### config.mk
export PLATFORM = asap7
export DESIGN_NAME = ldi_sti_sequencer
export DESIGN_NICKNAME = d
export VERILOG_FILES = /design/src/rtl/lc3b_types.sv /design/src/rtl/sat_counter16.sv /design/src/rtl/ldi_sti_sequencer.sv
export SDC_FILE = /design/constraint.sdc
export NUM_CORES = 1
export LEC_CHECK = 0
export BUFFER_PORTS_ARGS = -buffer_cell BUFx2_ASAP7_75t_R
export CAP_MARGIN = 20
export CORE_ASPECT_RATIO = 0.5
export CORE_UTILIZATION = 40
export CORNER = TC
export CTS_CLUSTER_SIZE = 8
export DETAILED_ROUTE_END_ITERATION = 7
export PLACE_DENSITY = 0.7
export SLEW_MARGIN = 20
export SYNTH_ARGS = -nofsm -noshare
export SYNTH_HDL_FRONTEND = slang
export SYNTH_SLANG_ARGS = --single-unit
### constraint.sdc
# times in ps, capacitances in fF
create_clock -name clk -period 250 [get_ports clk]
set_input_delay 0 -clock clk [delete_from_list [all_inputs] [get_ports clk]]
set_output_delay 0 -clock clk [all_outputs]
set_load 1 [all_outputs]
### src/rtl/lc3b_types.sv
// lc3b_types
//   Shared LC-3b types: opcode and word types, plus the state encoding of
//   the LDI/STI indirect-access sequencer.
package lc3b_types;

    typedef logic [15:0] lc3b_word;

    typedef enum logic [3:0] {
        op_br   = 4'b0000,
        op_add  = 4'b0001,
        op_ldb  = 4'b0010,
        op_stb  = 4'b0011,
        op_jsr  = 4'b0100,
        op_and  = 4'b0101,
        op_ldr  = 4'b0110,
        op_str  = 4'b0111,
        op_rti  = 4'b1000,
        op_not  = 4'b1001,
        op_ldi  = 4'b1010,
        op_sti  = 4'b1011,
        op_jmp  = 4'b1100,
        op_shf  = 4'b1101,
        op_lea  = 4'b1110,
        op_trap = 4'b1111
    } lc3b_opcode;

    // Indirect phase: the value doubles as the externally visible counter.
    typedef enum logic [1:0] {
        IDLE      = 2'b00,
        PTR_DONE  = 2'b01,
        DATA_DONE = 2'b10
    } lc3b_indirect_state;

endpackage

### src/rtl/sat_counter16.sv
// sat_counter16
//   16-bit up counter that sticks at 16'hFFFF.
//   clk   : clock (rising edge)
//   reset : synchronous active-high reset, loads INIT
//   inc   : add one this cycle unless already saturated
//   count : current count
module sat_counter16 #(
    parameter logic [15:0] INIT = 16'h0000
) (
    input  logic        clk,
    input  logic        reset,
    input  logic        inc,
    output logic [15:0] count
);

    logic [15:0] r_count;

    always_ff @(posedge clk) begin
        if (reset) begin
            r_count <= INIT;
        end else if (inc && (r_count != '1)) begin
            r_count <= r_count + 16'd1;
        end
    end

    assign count = r_count;

endmodule

### src/rtl/ldi_sti_sequencer.sv
// ldi_sti_sequencer
//   Tracks the two D-cache accesses of an LC-3b LDI/STI: the pointer read
//   and the data access. Latches the (word-aligned) pointer for the second
//   access, flags protocol violations, and counts retired indirect ops.
//   clk                   : clock (rising edge)
//   reset                 : synchronous active-high reset
//   EX_MEM_opcode         : opcode in EX/MEM
//   dcache_resp           : D-cache access complete this cycle
//   mem_rdata             : D-cache read data
//   load_LDI_STI_ADDRESS  : pointer-read phase active
//   reset_LDI_STI_counter : indirect op retiring
//   counter               : 00 pointer read, 01 data access, 10 complete
//   indirect_address      : latched pointer
//   indirect_busy         : counter != 00
//   seq_error             : sticky protocol-violation flag
//   indirect_count        : saturating count of retired indirect ops
module ldi_sti_sequencer
    import lc3b_types::*;
#(
    parameter logic [15:0] COUNT_INIT = 16'h0000
) (
    input  logic        clk,
    input  logic        reset,
    input  lc3b_opcode  EX_MEM_opcode,
    input  logic        dcache_resp,
    input  lc3b_word    mem_rdata,
    input  logic        load_LDI_STI_ADDRESS,
    input  logic        reset_LDI_STI_counter,
    output logic [1:0]  counter,
    output lc3b_word    indirect_address,
    output logic        indirect_busy,
    output logic        seq_error,
    output logic [15:0] indirect_count
);

    lc3b_indirect_state r_state;
    lc3b_indirect_state w_next;
    lc3b_word           r_addr;
    logic               r_err;
    logic               w_is_ind;
    logic               w_load_ptr;
    logic               w_set_err;
    logic               w_inc;

    assign w_is_ind = (EX_MEM_opcode == op_ldi) || (EX_MEM_opcode == op_sti);

    always_comb begin
        w_next     = r_state;
        w_load_ptr = 1'b0;
        w_set_err  = 1'b0;
        if (reset_LDI_STI_counter) begin
            // Retirement wins over any same-cycle advance; retiring with
            // nothing in flight is a protocol violation.
            w_next    = IDLE;
            w_set_err = (r_state == IDLE);
        end else begin
            case (r_state)
                IDLE: begin
                    if (w_is_ind && load_LDI_STI_ADDRESS && dcache_resp) begin
                        w_next     = PTR_DONE;
                        w_load_ptr = 1'b1;
                    end
                end
                PTR_DONE: begin
                    if (!w_is_ind) begin
                        w_next    = IDLE;
                        w_set_err = 1'b1;
                    end else if (dcache_resp) begin
                        w_next = DATA_DONE;
                    end
                end
                DATA_DONE: begin
                    if (!w_is_ind) begin
                        w_next    = IDLE;
                        w_set_err = 1'b1;
                    end
                end
                default: begin
                    w_next = IDLE;
                end
            endcase
        end
    end

    assign w_inc = (r_state == DATA_DONE) && (w_next == IDLE);

    always_ff @(posedge clk) begin
        if (reset) begin
            r_state <= IDLE;
            r_addr  <= '0;
            r_err   <= 1'b0;
        end else begin
            r_state <= w_next;
            if (w_load_ptr) begin
                r_addr <= {mem_rdata[15:1], 1'b0};
            end
            if (w_set_err) begin
                r_err <= 1'b1;
            end
        end
    end

    sat_counter16 #(
        .INIT (COUNT_INIT)
    ) u_count (
        .clk   (clk),
        .reset (reset),
        .inc   (w_inc && !reset),
        .count (indirect_count)
    );

    assign counter          = r_state;
    assign indirect_address = r_addr;
    assign indirect_busy    = (r_state != IDLE);
    assign seq_error        = r_err;

endmodule

# Word level (Yosys, flattened, before mapping)
# Cells that the tools add are included.
# W data, S select, Z words.
[totals] reg_bits=34 in_bits=25 wordCells=33
[op_classes] addsub=1 n_eq_ne=5 muxes=12 n_reduce_logical=11
[ops] cell="$add A16 B1 Y16 const B" count=1
[ops] cell="$ne A16 B16 Y1 const B" count=1
[ops] cell="$mux W2" count=5
[ops] cell="$eq A4 B4 Y1 const B" count=2
[ops] cell="$mux W1" count=6
[ops] cell="$pmux W2 S3" count=1
[ops] cell="$logic_and A1 B1 Y1" count=5
[ops] cell="$logic_not A2 Y1" count=2
[ops] cell="$eq A2 B1 Y1 const B" count=1
[ops] cell="$eq A2 B2 Y1 const B" count=1
[ops] cell="$reduce_bool A2 Y1" count=1
[ops] cell="$reduce_or A2 Y1" count=1
[ops] cell="$logic_not A1 Y1" count=1
[ops] cell="$logic_or A1 B1 Y1" count=1

# Logic depth before layout (Yosys ltp)
# Gate-level depths: netlist of run 1.
[logic_depth] depth_word=11 mapped_depth=7 depth_no_buf=5

# Modules after synthesis
# Synthesis of run 1 repeated with hierarchy kept, for this count alone.
[hier_totals] cells_unflattened=190 area_unflattened_um2=25.223
[modules_own_cells] module="sat_counter16" n_inst=1 cells_per_inst=95 area_per_inst_um2=13.078 seq_area_each_um2=4.666
[modules_own_cells] module="ldi_sti_sequencer" n_inst=1 cells_per_inst=95 area_per_inst_um2=12.145 seq_area_each_um2=5.249

# Worst setup path before layout of run 1
# OpenSTA, ideal clock, no wires.
[synth_path] path_type="register -> register" start="register u_count.r_count[11], in the netlist u_count.count[11]" end="register u_count.r_count[6], in the netlist u_count.count[6]" t_arrival_ps=263.9 required_ps=229.8 path_slack_ps=-34.1 stages_incl_launch_ff=7 path_buffers=1 synth_period_minus_slack_ps=284.1 path_cell_list="DFFHQNx1 -> OR5x1 -> OR4x1 -> AND3x1 -> BUFx6f -> NAND2x1 -> AND3x2"
[synth_between] elab_chain_cells=2
[synth_lines] element="from (decl)" line_no="sat_counter16.sv:16" rtl="logic [15:0] r_count;"
[synth_lines] element="from (signal assigned)" line_no="sat_counter16.sv:22" rtl="r_count <= r_count + 16'd1;"
[synth_lines] element="$ne A16 B16 Y1" line_no="sat_counter16.sv:21" rtl="end else if (inc && (r_count != '1)) begin"
[synth_lines] element="$logic_and A1 B1 Y1" line_no="sat_counter16.sv:21"
# Every way passes these cells.
# A chain may end at the register's enable or synchronous reset.

# Worst setup path in the final report of run 1
[layout_path] start="register u_count.r_count[0], in the netlist u_count.count[0]" end="register u_count.r_count[3], in the netlist u_count.count[3]"
[layout_between] elab_chain_cells=2 word_cells_on_any_way=3
[layout_lines] element="branches (longest 2 deep; another with $add A16 B1 Y16)"
# Several ways; the timed one is not identified.

==> results of run 1 <==
[stage by stage]
step	power, mW	hold WS [ps]
finish	0.3023	5.976
global route	0.3098	5.305
CTS	0.3038	4.526
detailed placement	0.1874	33.47
global placement	0.1872	31.95
floorplan	0.1787	9.965
[what timing repair did]
| action | in CTS | in global routing |
|---|---|---|
| gates cloned | 0 | 0 |
| setup buffers | 1 | 1 |
| gates resized for setup | 0 | 1 |
| hold buffers | 36 | 0 |
| hold endpoints to repair | 21 | 0 |
| pin swaps | 5 | 4 |
| endpoints found under the setup margin | 9 | 15 |
[routing by layer]
metal	track usage, %	up-vias	wire, um
M3	13.03	104	227
M2	14.53	1049	203
M7	0	-	0
M6	0	0	0
M1	-	886	-
M4	2.620	37	41
M5	3.385	0	35
[sequential cells by signal, summed over array words and instances (netlist names)]
name	cells
counter	2
u_count.count	16
indirect_address	15
seq_error	1
[worst paths after layout]
path / to / slack, ps / cells past startpoint
max: u_count.count[3]$_SDFFE_PP0P_ / -9 / 6
min: counter[1]$_SDFF_PP0_ / 6 / 4
max reg2reg: u_count.count[3]$_SDFFE_PP0P_ / -9 / 6
min reg2reg: u_count.count[15]$_SDFFE_PP0P_ / 71 / 2
[cell families (layout without fill, tap and decap cells)]
| logic type | count (synthesis) | in the layout | synth area share, % |
|---|---|---|---|
| buffers and inverters | 48 | 178 | 10.27 |
| other | 1 | 1 | 0.1845 |
| XOR/XNOR | 2 | 2 | 1.415 |
| flip-flops | 34 | 34 | 41.82 |
| AO/OA/AOI/OAI | 32 | 32 | 15.62 |
| AND/OR/NAND/NOR | 76 | 76 | 30.69 |
[worst reg2reg max path, delay by kind of cell, from the launching register on]
family | cells | stage delay, ps
and+or+nand+nor | 4 | 145
DFF | 1 | 55
xor gates and xnor gates | 1 | 29
buffers and inverters | 1 | 22
[report_power, final]
group / switching [mW] / internal (mW) / leakage, nW / total (mW)
registers: 0.000764 / 0.162 / 7.45 / 0.163
clock network: 0.0545 / 0.0580 / 1.01 / 0.112
logic: 0.0106 / 0.0166 / 30.7 / 0.0273
total: 0.0659 / 0.236 / 39.1 / 0.302
[layout by cell type (no fill, tap or decap), types with 5 or more instances in the layout]
master and count:
BUFx2 93, INVx1 39, DFFHQNx1 34, BUFx3 33
NAND2x1 21, OA211x2 16, AND2x2 8, AND3x1 7
AO21x1 7, OR2x2 6, OR3x1 5, OR4x1 5
NOR2x1 5, BUFx4 5
[layout make-up]
type / count / area (sq um) / share of cell area (%)
clock buffer: 8 / 0.8602 / 2.424
inverter: 40 / 1.764 / 4.971
tap: 38 / 1.108 / 3.122
tie: 1 / 0.04374 / 0.1233
sequential: 34 / 9.914 / 27.94
timing repair buffer: 130 / 10.25 / 28.88
multi-input combinational: 110 / 11.55 / 32.54
==> results.md, run 1 <==
* Synth Warn # at 1
* Wire length of the first global-routing pass at 879 um
* Time the worst path needs with I/O delays and setup at 259.5 ps
* Synth top area cells: DFFHQNx1 42%, NAND2x1 8.9%, OA211x2 7.9%, INVx1 7.2%, AND2x2 3.0%
* Most used DFF post-synth: DFFHQNx1
* Diode count at 0
* Leading area contributor after synthesis: DFFHQNx1
* Drt wl/cell at 1.404 um
* Fraction of layout cells with a size suffix above 1 at 56.35%
* CP Launch Point: u_count.count[0]$_SDFFE_PP0P_
* P per Cell Area at 8518 nW/um^2
* Worst VDD drop at 5.126 mV
* Yosys top cell area share at 41.82%
* I/O Buffers at 57
* Total grt overflow at 0
* GPL Wtd Cong at 0.5553
* Tightest Hold Check Type: in2reg
* Final Util at 63.73%
* Startpoint Class: flip-flop
* Skew final at 3.081 ps
* Final period utilization at 103.8%
* Outcome: complete, but fails checks
* CP Capture Type: flip-flop
* HPWL after DPL at 369.4 um
* Violated checks: setup timing
* Critical path class: reg2reg
* Initial DRC Count at 35
* Placed Cells at 315
* PnR worst setup slack at -9.458 ps
* # fillers at 289
* Post-DR vias/cell at 5.751
* Largest net degree at the start of global routing at 31
* Post-Syn Nets at 218
* Final Non-Filler Cells at 361
* Synth unique cells at 31
* Worst skew pair latency at 55 ps
* Mapped Cells at 193
* Max Transition Viols Final at 0
* Setup TNS at -40.30 ps
* Synth-to-Final Area Change at 49.69%
* Final Hold Vio Count at 0
* Critical Path AT at 305 ps
* Design area at 35.49 sq um
* Worst slack at placement at -18.05 ps
* # rows at 19
* Worst slew margin at 80.95%
* Vias in the first global route at 2120
* TritonRoute pass-1 iters at 2
* CP Cell Sequence: OR5x1 -> OR4x1 -> BUFx3 -> AND4x1 -> XNOR2x2 -> AND2x2
* Clock Tree Root: BUFx4
* Leakage at 39.13 nW
* CTS tree: built
* Die Area at 95.93 sq um
* Min-delay src: dcache_resp
* Synthesized flop and latch total at 34
* TritonCTS Buffers at 5
* Mean Syn Cell Area at 0.1228 sq um
* Async S/R FF share, synth at 0%
* Die Ht at 7.444 um
* Total number of vias at 2076
* Max Root-Sink Buffers at 2
* Remaining antenna violation count at 0
* Critical Path Max Stage Delay at 62 ps
* # clock sinks at 34
* Die extent in x at 12.89 um
* Delay-heaviest family, CP: simple AND/OR/NAND/NOR gates
* CP Max Fanout at 3
* Initial Util at 42.58%
* Unrepaired setup endpoints after global routing: yes
* Max cap viols at 0
* H-tree levels at 2
* Synthesized area at 23.71 sq um
* Worst-path clk slew at 22 ps
* Total track usage at 6.834%
* Boundary pin count at 61
* Worst Max-Slew Pin Slew at 60.97 ps
* Remaining DRCs at 0
* RR Startpoint: u_count.count[0]$_SDFFE_PP0P_
* FMAX at 3854 MHz
* Final net count at 347
* Critical path buffers and inverters at 1
* Worst path slowest cell: OR5x1
* Most common cell in the netlist: INVx1
* Required time worst endpoint at 296 ps
* Sequential-to-total area share from yosys stat at 41.82%
* Drt total wl at 507 um
* Commonest cells post-synth: 39 x INVx1, 34 x DFFHQNx1, 24 x NAND2x1
* Dpl cell area at 31.77 sq um
* Core Box Area at 55.68 sq um
* Setup violations, final at 6
Note: power is estimated with default switching activity, not from simulation.
==> run 2: changes to the inputs <==
--- a/config.mk
+++ b/config.mk
@@ -8,12 +8,15 @@
 export BUFFER_PORTS_ARGS = -buffer_cell BUFx2_ASAP7_75t_R
 export CAP_MARGIN = 20
 export CORE_ASPECT_RATIO = 0.5
+export CORE_MARGIN = 1
 export CORE_UTILIZATION = 40
 export CORNER = TC
 export CTS_CLUSTER_SIZE = 8
 export DETAILED_ROUTE_END_ITERATION = 7
-export PLACE_DENSITY = 0.7
+export PLACE_DENSITY = 0.67
 export SLEW_MARGIN = 20
 export SYNTH_ARGS = -nofsm -noshare
 export SYNTH_HDL_FRONTEND = slang
+export SYNTH_HIERARCHICAL = 1
+export SYNTH_MINIMUM_KEEP_SIZE = 0
 export SYNTH_SLANG_ARGS = --single-unit
==> constraint.sdc (replaced) <==
# times in ps, capacitances in fF
create_clock -name clk -period 260 [get_ports clk]
set_input_delay 0 -clock clk [delete_from_list [all_inputs] [get_ports clk]]
set_output_delay 0 -clock clk [all_outputs]
set_load 1 [all_outputs]
==> run 2 against run 1 <==
Against the previous run:
- the run still ends with setup timing unresolved
- highest routed layer unchanged
- first-iteration DRC count fell by 20%
- wire length rose by 3.6%
- non-clock buffer count fell by 13
- critical path depth rose by 2
- maximum frequency fell by 0.95%
- largest power group unchanged
- total power rose by 12%
- die area rose by 5.0%
- flip-flop and latch count did not move
- core utilization fell by 4.6 points
- combinational power rose by 11%
- clock skew fell by 0.62 ps
- synthesized cell count fell by 1.6%
==> results.md, run 2 <==
* RR Startpoint: counter[0]$_SDFF_PP0_
* Net Sw Power at 68.62 uW
* Most used DFF post-synth: DFFHQNx1
* Worst skew pair latency at 55 ps
* Fraction of layout cells with a size suffix above 1 at 57.05%
* Max Root-Sink Buffers at 2
* Mapped Cells at 190
* I/O Buffers at 57
* Cell-internal power at 268.6 uW
* Final Non-Filler Cells at 345
* CP Capture Type: flip-flop
* Leading area contributor after synthesis: DFFHQNx1
* Core Box Area at 60.36 sq um
* CTS tree: built
* RR Endpoint: u_count/count[12]$_SDFFE_PP0P_
* Final Hold Vio Count at 0
* H-tree levels at 2
* Post-DR vias/cell at 5.861
* End of the critical path: u_count/count[12]$_SDFFE_PP0P_
* Sw Ratio at 20.35%
* Async S/R FF share, synth at 0%
* Most frequent cells in the layout: 94 x BUFx2, 34 x INVx1, 34 x DFFHQNx1, 22 x BUFx3, 17 x AO21x1
* Remaining antenna violation count at 0
* Initial DRC Count at 28
* R2R setup slack at -2 ps
* FMAX at 3818 MHz
* Worst VDD drop at 3.955 mV
* Yosys top cell area share at 39.31%
* Mean Syn Cell Area at 0.1328 sq um
* CP Cell Sequence: INVx2 -> OR4x2 -> INVx2 -> AND5x2 -> BUFx3 -> AND4x2 -> XNOR2x1 -> NOR2x2
* Most common cell in the netlist: INVx1
* Commonest cells post-synth: 36 x INVx1, 34 x DFFHQNx1, 17 x AO21x1
* Sequential-to-total area share from yosys stat at 39.31%
* Vias in the first global route at 2095
* Violated checks: setup timing
* Worst slack at placement at -13.20 ps
* Placed Cells at 293
* Delay-heaviest family, CP: simple AND/OR/NAND/NOR gates
* Comb power frac at 8.9%
* Drt total wl at 525 um
* Final net count at 329
* Diode count at 0
* TritonRoute pass-1 iters at 2
* Unrepaired setup endpoints after global routing: yes
* Synth unique cells at 30
* Final period utilization at 100.7%
* Synth-to-Final Area Change at 41.56%
* Skew final at 2.462 ps
* Design area at 35.71 sq um
* Setup violations, final at 1
* Synthesized area at 25.22 sq um
* Startpoint Class: flip-flop
* Max cap viols at 0
* Max Transition Viols Final at 0
* CP Launch Point: counter[0]$_SDFF_PP0_
* Remaining DRCs at 0
* Outcome: complete, but fails checks
* Die Area at 100.7 sq um
* Die Ht at 7.615 um
* Post-Syn Nets at 215
* Commonest non-fill, non-tap cell in the layout: BUFx2
* Clock Tree Root: BUFx4
* Synth Warn # at 33
* Initial Util at 41.79%
* Worst slew margin at 69.08%
* Worst-path clk slew at 21 ps
* Total grt overflow at 0
* Dpl cell area at 30.85 sq um
* Worst Max-Slew Pin Slew at 98.94 ps
* PnR worst setup slack at -1.947 ps
* Critical path depth at 8
* # clock sinks at 34
* Boundary pin count at 61
* Max FFs per register at 16
* Required time worst endpoint at 309 ps
* Sequential Power Share at 46.2%
* Register-to-Register Path Depth at 8
* Wire length of the first global-routing pass at 858 um
* Synth top area cells: DFFHQNx1 39%, OA211x2 6.9%, INVx1 6.2%, XNOR2x1 6.2%, AO21x1 5.9%
* Critical path class: reg2reg
* Clock power frac at 44.8%
* Die extent in x at 13.23 um
* Critical path buffers and inverters at 3
* CP Max Fanout at 3
* # rows at 20
* Worst path slowest cell: DFFHQNx1
* Drt wl/cell at 1.522 um
* CP dominant cell by count: INVx2
* Critical Path Max Stage Delay at 60 ps
* Total number of vias at 2022
* P per Cell Area at 9446 nW/um^2
* GPL Wtd Cong at 0.4813
* # fillers at 298
* TritonCTS Buffers at 5
* Tightest Hold Check Type: in2reg
* Synthesized flop and latch total at 34
* Time the worst path needs with I/O delays and setup at 261.9 ps
* WHS at 4.648 ps
* Largest net degree at the start of global routing at 19
* Total track usage at 6.467%
* HPWL after DPL at 356.5 um
* Critical Path AT at 311 ps
* Setup TNS at -1.947 ps
* Leakage at 37.58 nW
run 2: layer usage:
layer | vias to the layer above | global-route usage, % | routed length, um
M1 | 836 | - | -
M4 | 45 | 2.486 | 33
M6 | 0 | 0 | 0
M3 | 92 | 13.62 | 262
M2 | 1049 | 12.36 | 189
M7 | - | 0 | 0
M5 | 0 | 3.279 | 39
run 2: logic make-up after synthesis:
group | after synthesis | share of synthesized area [%]
simple gates | 55 | 23.87
buf+inv | 49 | 12.14
compound gates | 37 | 15.09
flops | 34 | 39.31
xor+xnor | 14 | 9.422
other cells | 1 | 0.1734
run 2: worst register-to-register path, stage delays in order (launching register included):
cell	delay, ps
DFFHQNx1	60
INVx2	11
OR4x2	44
INVx2	13
AND5x2	36
BUFx3	21
AND4x2	35
XNOR2x1	26
NOR2x2	11
run 2: final cells by class:
cell class | count | area, sq um | share of cell area, %
timing repair buffer | 117 | 8.923 | 24.99
clock buffer | 8 | 1.268 | 3.552
sequential | 34 | 9.914 | 27.77
multi-input combinational | 107 | 12.67 | 35.48
tap | 40 | 1.166 | 3.267
inverter | 38 | 1.720 | 4.818
tie | 1 | 0.04374 | 0.1225
run 2: per-stage QoR:
step           util [%]  power [mW]
3_3_place_gp      51.11      0.1821
5_1_grt           59.15      0.3445
4_1_cts           58.02      0.3370
6_report          59.15      0.3373
2_1_floorplan         -      0.1750
3_5_place_dp      51.11      0.1824
run 2: how the worst min path moves through the flow:
stage	from	end	depth (start not counted)
after global placement	reset_LDI_STI_counter	seq_error$_SDFFE_PP0P_	3
final	reset	seq_error$_SDFFE_PP0P_	3
after CTS	reset	seq_error$_SDFFE_PP0P_	3
after floorplan	reset	seq_error$_SDFFE_PP0P_	1
after global routing	reset	seq_error$_SDFFE_PP0P_	3
after detailed placement	reset_LDI_STI_counter	seq_error$_SDFFE_PP0P_	3
run 2: timing repair:
item | in CTS | in global routing
pin swaps | 1 | 2
setup endpoints to repair | 9 | 15
resized for setup | 2 | 1
cloned | 0 | 1
endpoints found under the hold margin | 18 | 0
hold buffers | 37 | 0
setup buffers | 2 | 4
run 2: power groups by stage:
stage	Clock, mW	Combinational [mW]	Sequential [mW]
2_1_floorplan	0	0.0126	0.162
3_3_place_gp	0	0.0197	0.162
3_5_place_dp	0	0.0199	0.162
4_1_cts	0.152	0.0287	0.156
5_1_grt	0.157	0.0317	0.156
6_report	0.151	0.0302	0.156
==> run 3: changes to the inputs <==
--- a/config.mk
+++ b/config.mk
@@ -7,7 +7,7 @@
 export LEC_CHECK = 0
 export BUFFER_PORTS_ARGS = -buffer_cell BUFx2_ASAP7_75t_R
 export CAP_MARGIN = 20
-export CORE_ASPECT_RATIO = 0.5
+export CORE_ASPECT_RATIO = 0.8
 export CORE_MARGIN = 1
 export CORE_UTILIZATION = 40
 export CORNER = TC
==> run 3 against run 2 <==
Against the previous run:
- the flow still finishes with violations (setup timing)
- clock power is 35% lower
- wire length shrank 2.9%
- count of clock-buffer cells in the layout unchanged
- core utilization decreased by 0.87 points
- sequential share of layout area is 0.24 points lower
- die area shrank 1.7%
- register-to-register slack barely moved
- setup slack got worse by 0.50 ps
- cell area increased by 0.86%
- total power decreased by 16%
- clock skew up 3.1 ps
- first-iteration DRC count is 21% higher
==> results.md, run 3 (synthesized netlist as in run 2, its figures left out) <==
* Setup TNS at -2.444 ps
* Clock Tree Root: BUFx2
* GPL Wtd Cong at 0.5107
* Seq. cell area at 9.914 sq um
* Core Box Area at 61.79 sq um
* H-tree levels at 2
* Remaining DRCs at 0
* Total grt overflow at 0
* Worst path slowest cell: DFFHQNx1
* Cell-internal power at 218.2 uW
* Tightest Hold Check Type: in2reg
* # clock sinks at 34
* Max Root-Sink Buffers at 2
* Synth-to-Final Area Change at 42.78%
* Clock power frac at 34.7%
* Die Area at 99.01 sq um
* Total number of vias at 2043
* Boundary pin count at 61
* FMAX at 3810 MHz
* Worst slew margin at 68.89%
* Sw Ratio at 23.03%
* Max cap viols at 0
* Skew final at 5.582 ps
* Time the worst path needs with I/O delays and setup at 262.4 ps
* Worst Max-Slew Pin Slew at 99.54 ps
* Violated checks: setup timing
* HPWL after DPL at 358.8 um
* Comb power frac at 10.5%
* WHS at 2.810 ps
* Net Sw Power at 65.31 uW
* Worst skew pair latency at 51 ps
* Startpoint Class: flip-flop
* Leakage at 37.99 nW
* Commonest non-fill, non-tap cell in the layout: BUFx2
* Fraction of layout cells with a size suffix above 1 at 58.06%
* Outcome: complete, but fails checks
* Die extent in x at 10.88 um
* Largest net degree at the start of global routing at 19
* Initial DRC Count at 34
* Post-DR vias/cell at 5.644
* Final Hold Vio Count at 0
* Remaining antenna violation count at 0
* Most frequent cells in the layout: 100 x BUFx2, 34 x INVx1, 34 x DFFHQNx1, 28 x BUFx3, 17 x AO21x1
* Area of the multi-input gates at 12.61 sq um
* P per Cell Area at 7873 nW/um^2
* CTS tree: built
* Critical Path Max Stage Delay at 60 ps
* TritonRoute pass-1 iters at 4
* Initial Util at 40.82%
* Drt total wl at 510 um
* PnR worst setup slack at -2.444 ps
* Final period utilization at 100.9%
* # fillers at 359
* # rows at 26
* Max FFs per register at 16
* I/O Buffers at 57
* CP Cell Sequence: OR5x1 -> OR4x1 -> BUFx3 -> AND5x2 -> XNOR2x2 -> NOR2x1
* TritonCTS Buffers at 5
* Sequential Power Share at 54.8%
* Final net count at 334
* Total track usage at 6.534%
* CP Max Fanout at 4
* Required time worst endpoint at 298 ps
* Unrepaired setup endpoints after global routing: yes
* CP Capture Type: flip-flop
* Worst VDD drop at 2.341 mV
* Vias in the first global route at 2047
* Max Transition Viols Final at 0
* Drt wl/cell at 1.409 um
* Worst-path clk slew at 32 ps
* Die Ht at 9.102 um
* Wire length of the first global-routing pass at 833 um
* Diode count at 0
* Critical Path AT at 300 ps
* Setup violations, final at 1
* Critical path class: reg2reg
==> run 3: per-stage QoR <==
stage,power [mW],instance area [sq um],instances,util [%],worst slack [ps]
after floorplan,0.1750,25.41,190,-,-47.75
after global placement,0.1823,31.55,309,51.06,-9.109
after detailed placement,0.1823,31.55,309,51.06,-11.10
after CTS,0.2831,35.11,355,56.82,-4.425
after global routing,0.2895,36.01,362,58.28,-5.253
final,0.2835,36.01,362,58.28,-2.444
==> run 3: critical path: cells and delay by family (launching register included) <==
kind | cells | cell delay [ps]
XOR/XNOR | 1 | 27
buffers and inverters | 1 | 25
AND/OR/NAND/NOR | 4 | 137
flip-flops | 1 | 60
==> run 3: area by class of cell <==
class	count	area share, %
well taps	52	4.211
tie cells	1	0.1215
inverters	38	4.777
clock buffers	8	2.105
multi-input cells	106	35.02
flip-flops and latches	34	27.53
repair buffers	123	26.23
==> run 3: final timing paths <==
path	startpoint	end	slack [ps]	depth (start not counted)
worst min-delay path	reset_LDI_STI_counter	seq_error$_SDFFE_PP0P_	3	5
worst max register to register	u_count/count[4]$_SDFFE_PP0P_	u_count/count[14]$_SDFFE_PP0P_	-2	6
worst min register to register	u_count/count[15]$_SDFFE_PP0P_	u_count/count[15]$_SDFFE_PP0P_	68	3
worst max-delay path	u_count/count[4]$_SDFFE_PP0P_	u_count/count[14]$_SDFFE_PP0P_	-2	6
==> run 3: power by group through the flow <==
stage / logic (mW) / registers, mW / clock network [mW]
floorplan: 0.0126 / 0.162 / 0
global placement: 0.0199 / 0.162 / 0
detailed placement: 0.0199 / 0.162 / 0
CTS: 0.0286 / 0.156 / 0.0989
global route: 0.0311 / 0.155 / 0.103
finish: 0.0296 / 0.156 / 0.0984
==> run 3: layer usage <==
| layer | share of wire [%] | wire length (um) | global-route usage (%) |
|---|---|---|---|
| M7 | 0 | 0 | 0 |
| M2 | 40 | 202 | 13.31 |
| M4 | 8.6 | 44 | 3.421 |
| M3 | 46 | 235 | 12.86 |
| M6 | 0 | 0 | 0 |
| M5 | 5.3 | 27 | 2.232 |
==> run 3: what timing repair did <==
action,in CTS,in global routing
gates resized for setup,1,3
endpoints found under the setup margin,1,25
hold buffers,37,0
pin swaps,1,6
setup buffers,1,7
gates cloned,0,0
endpoints found under the hold margin,17,0
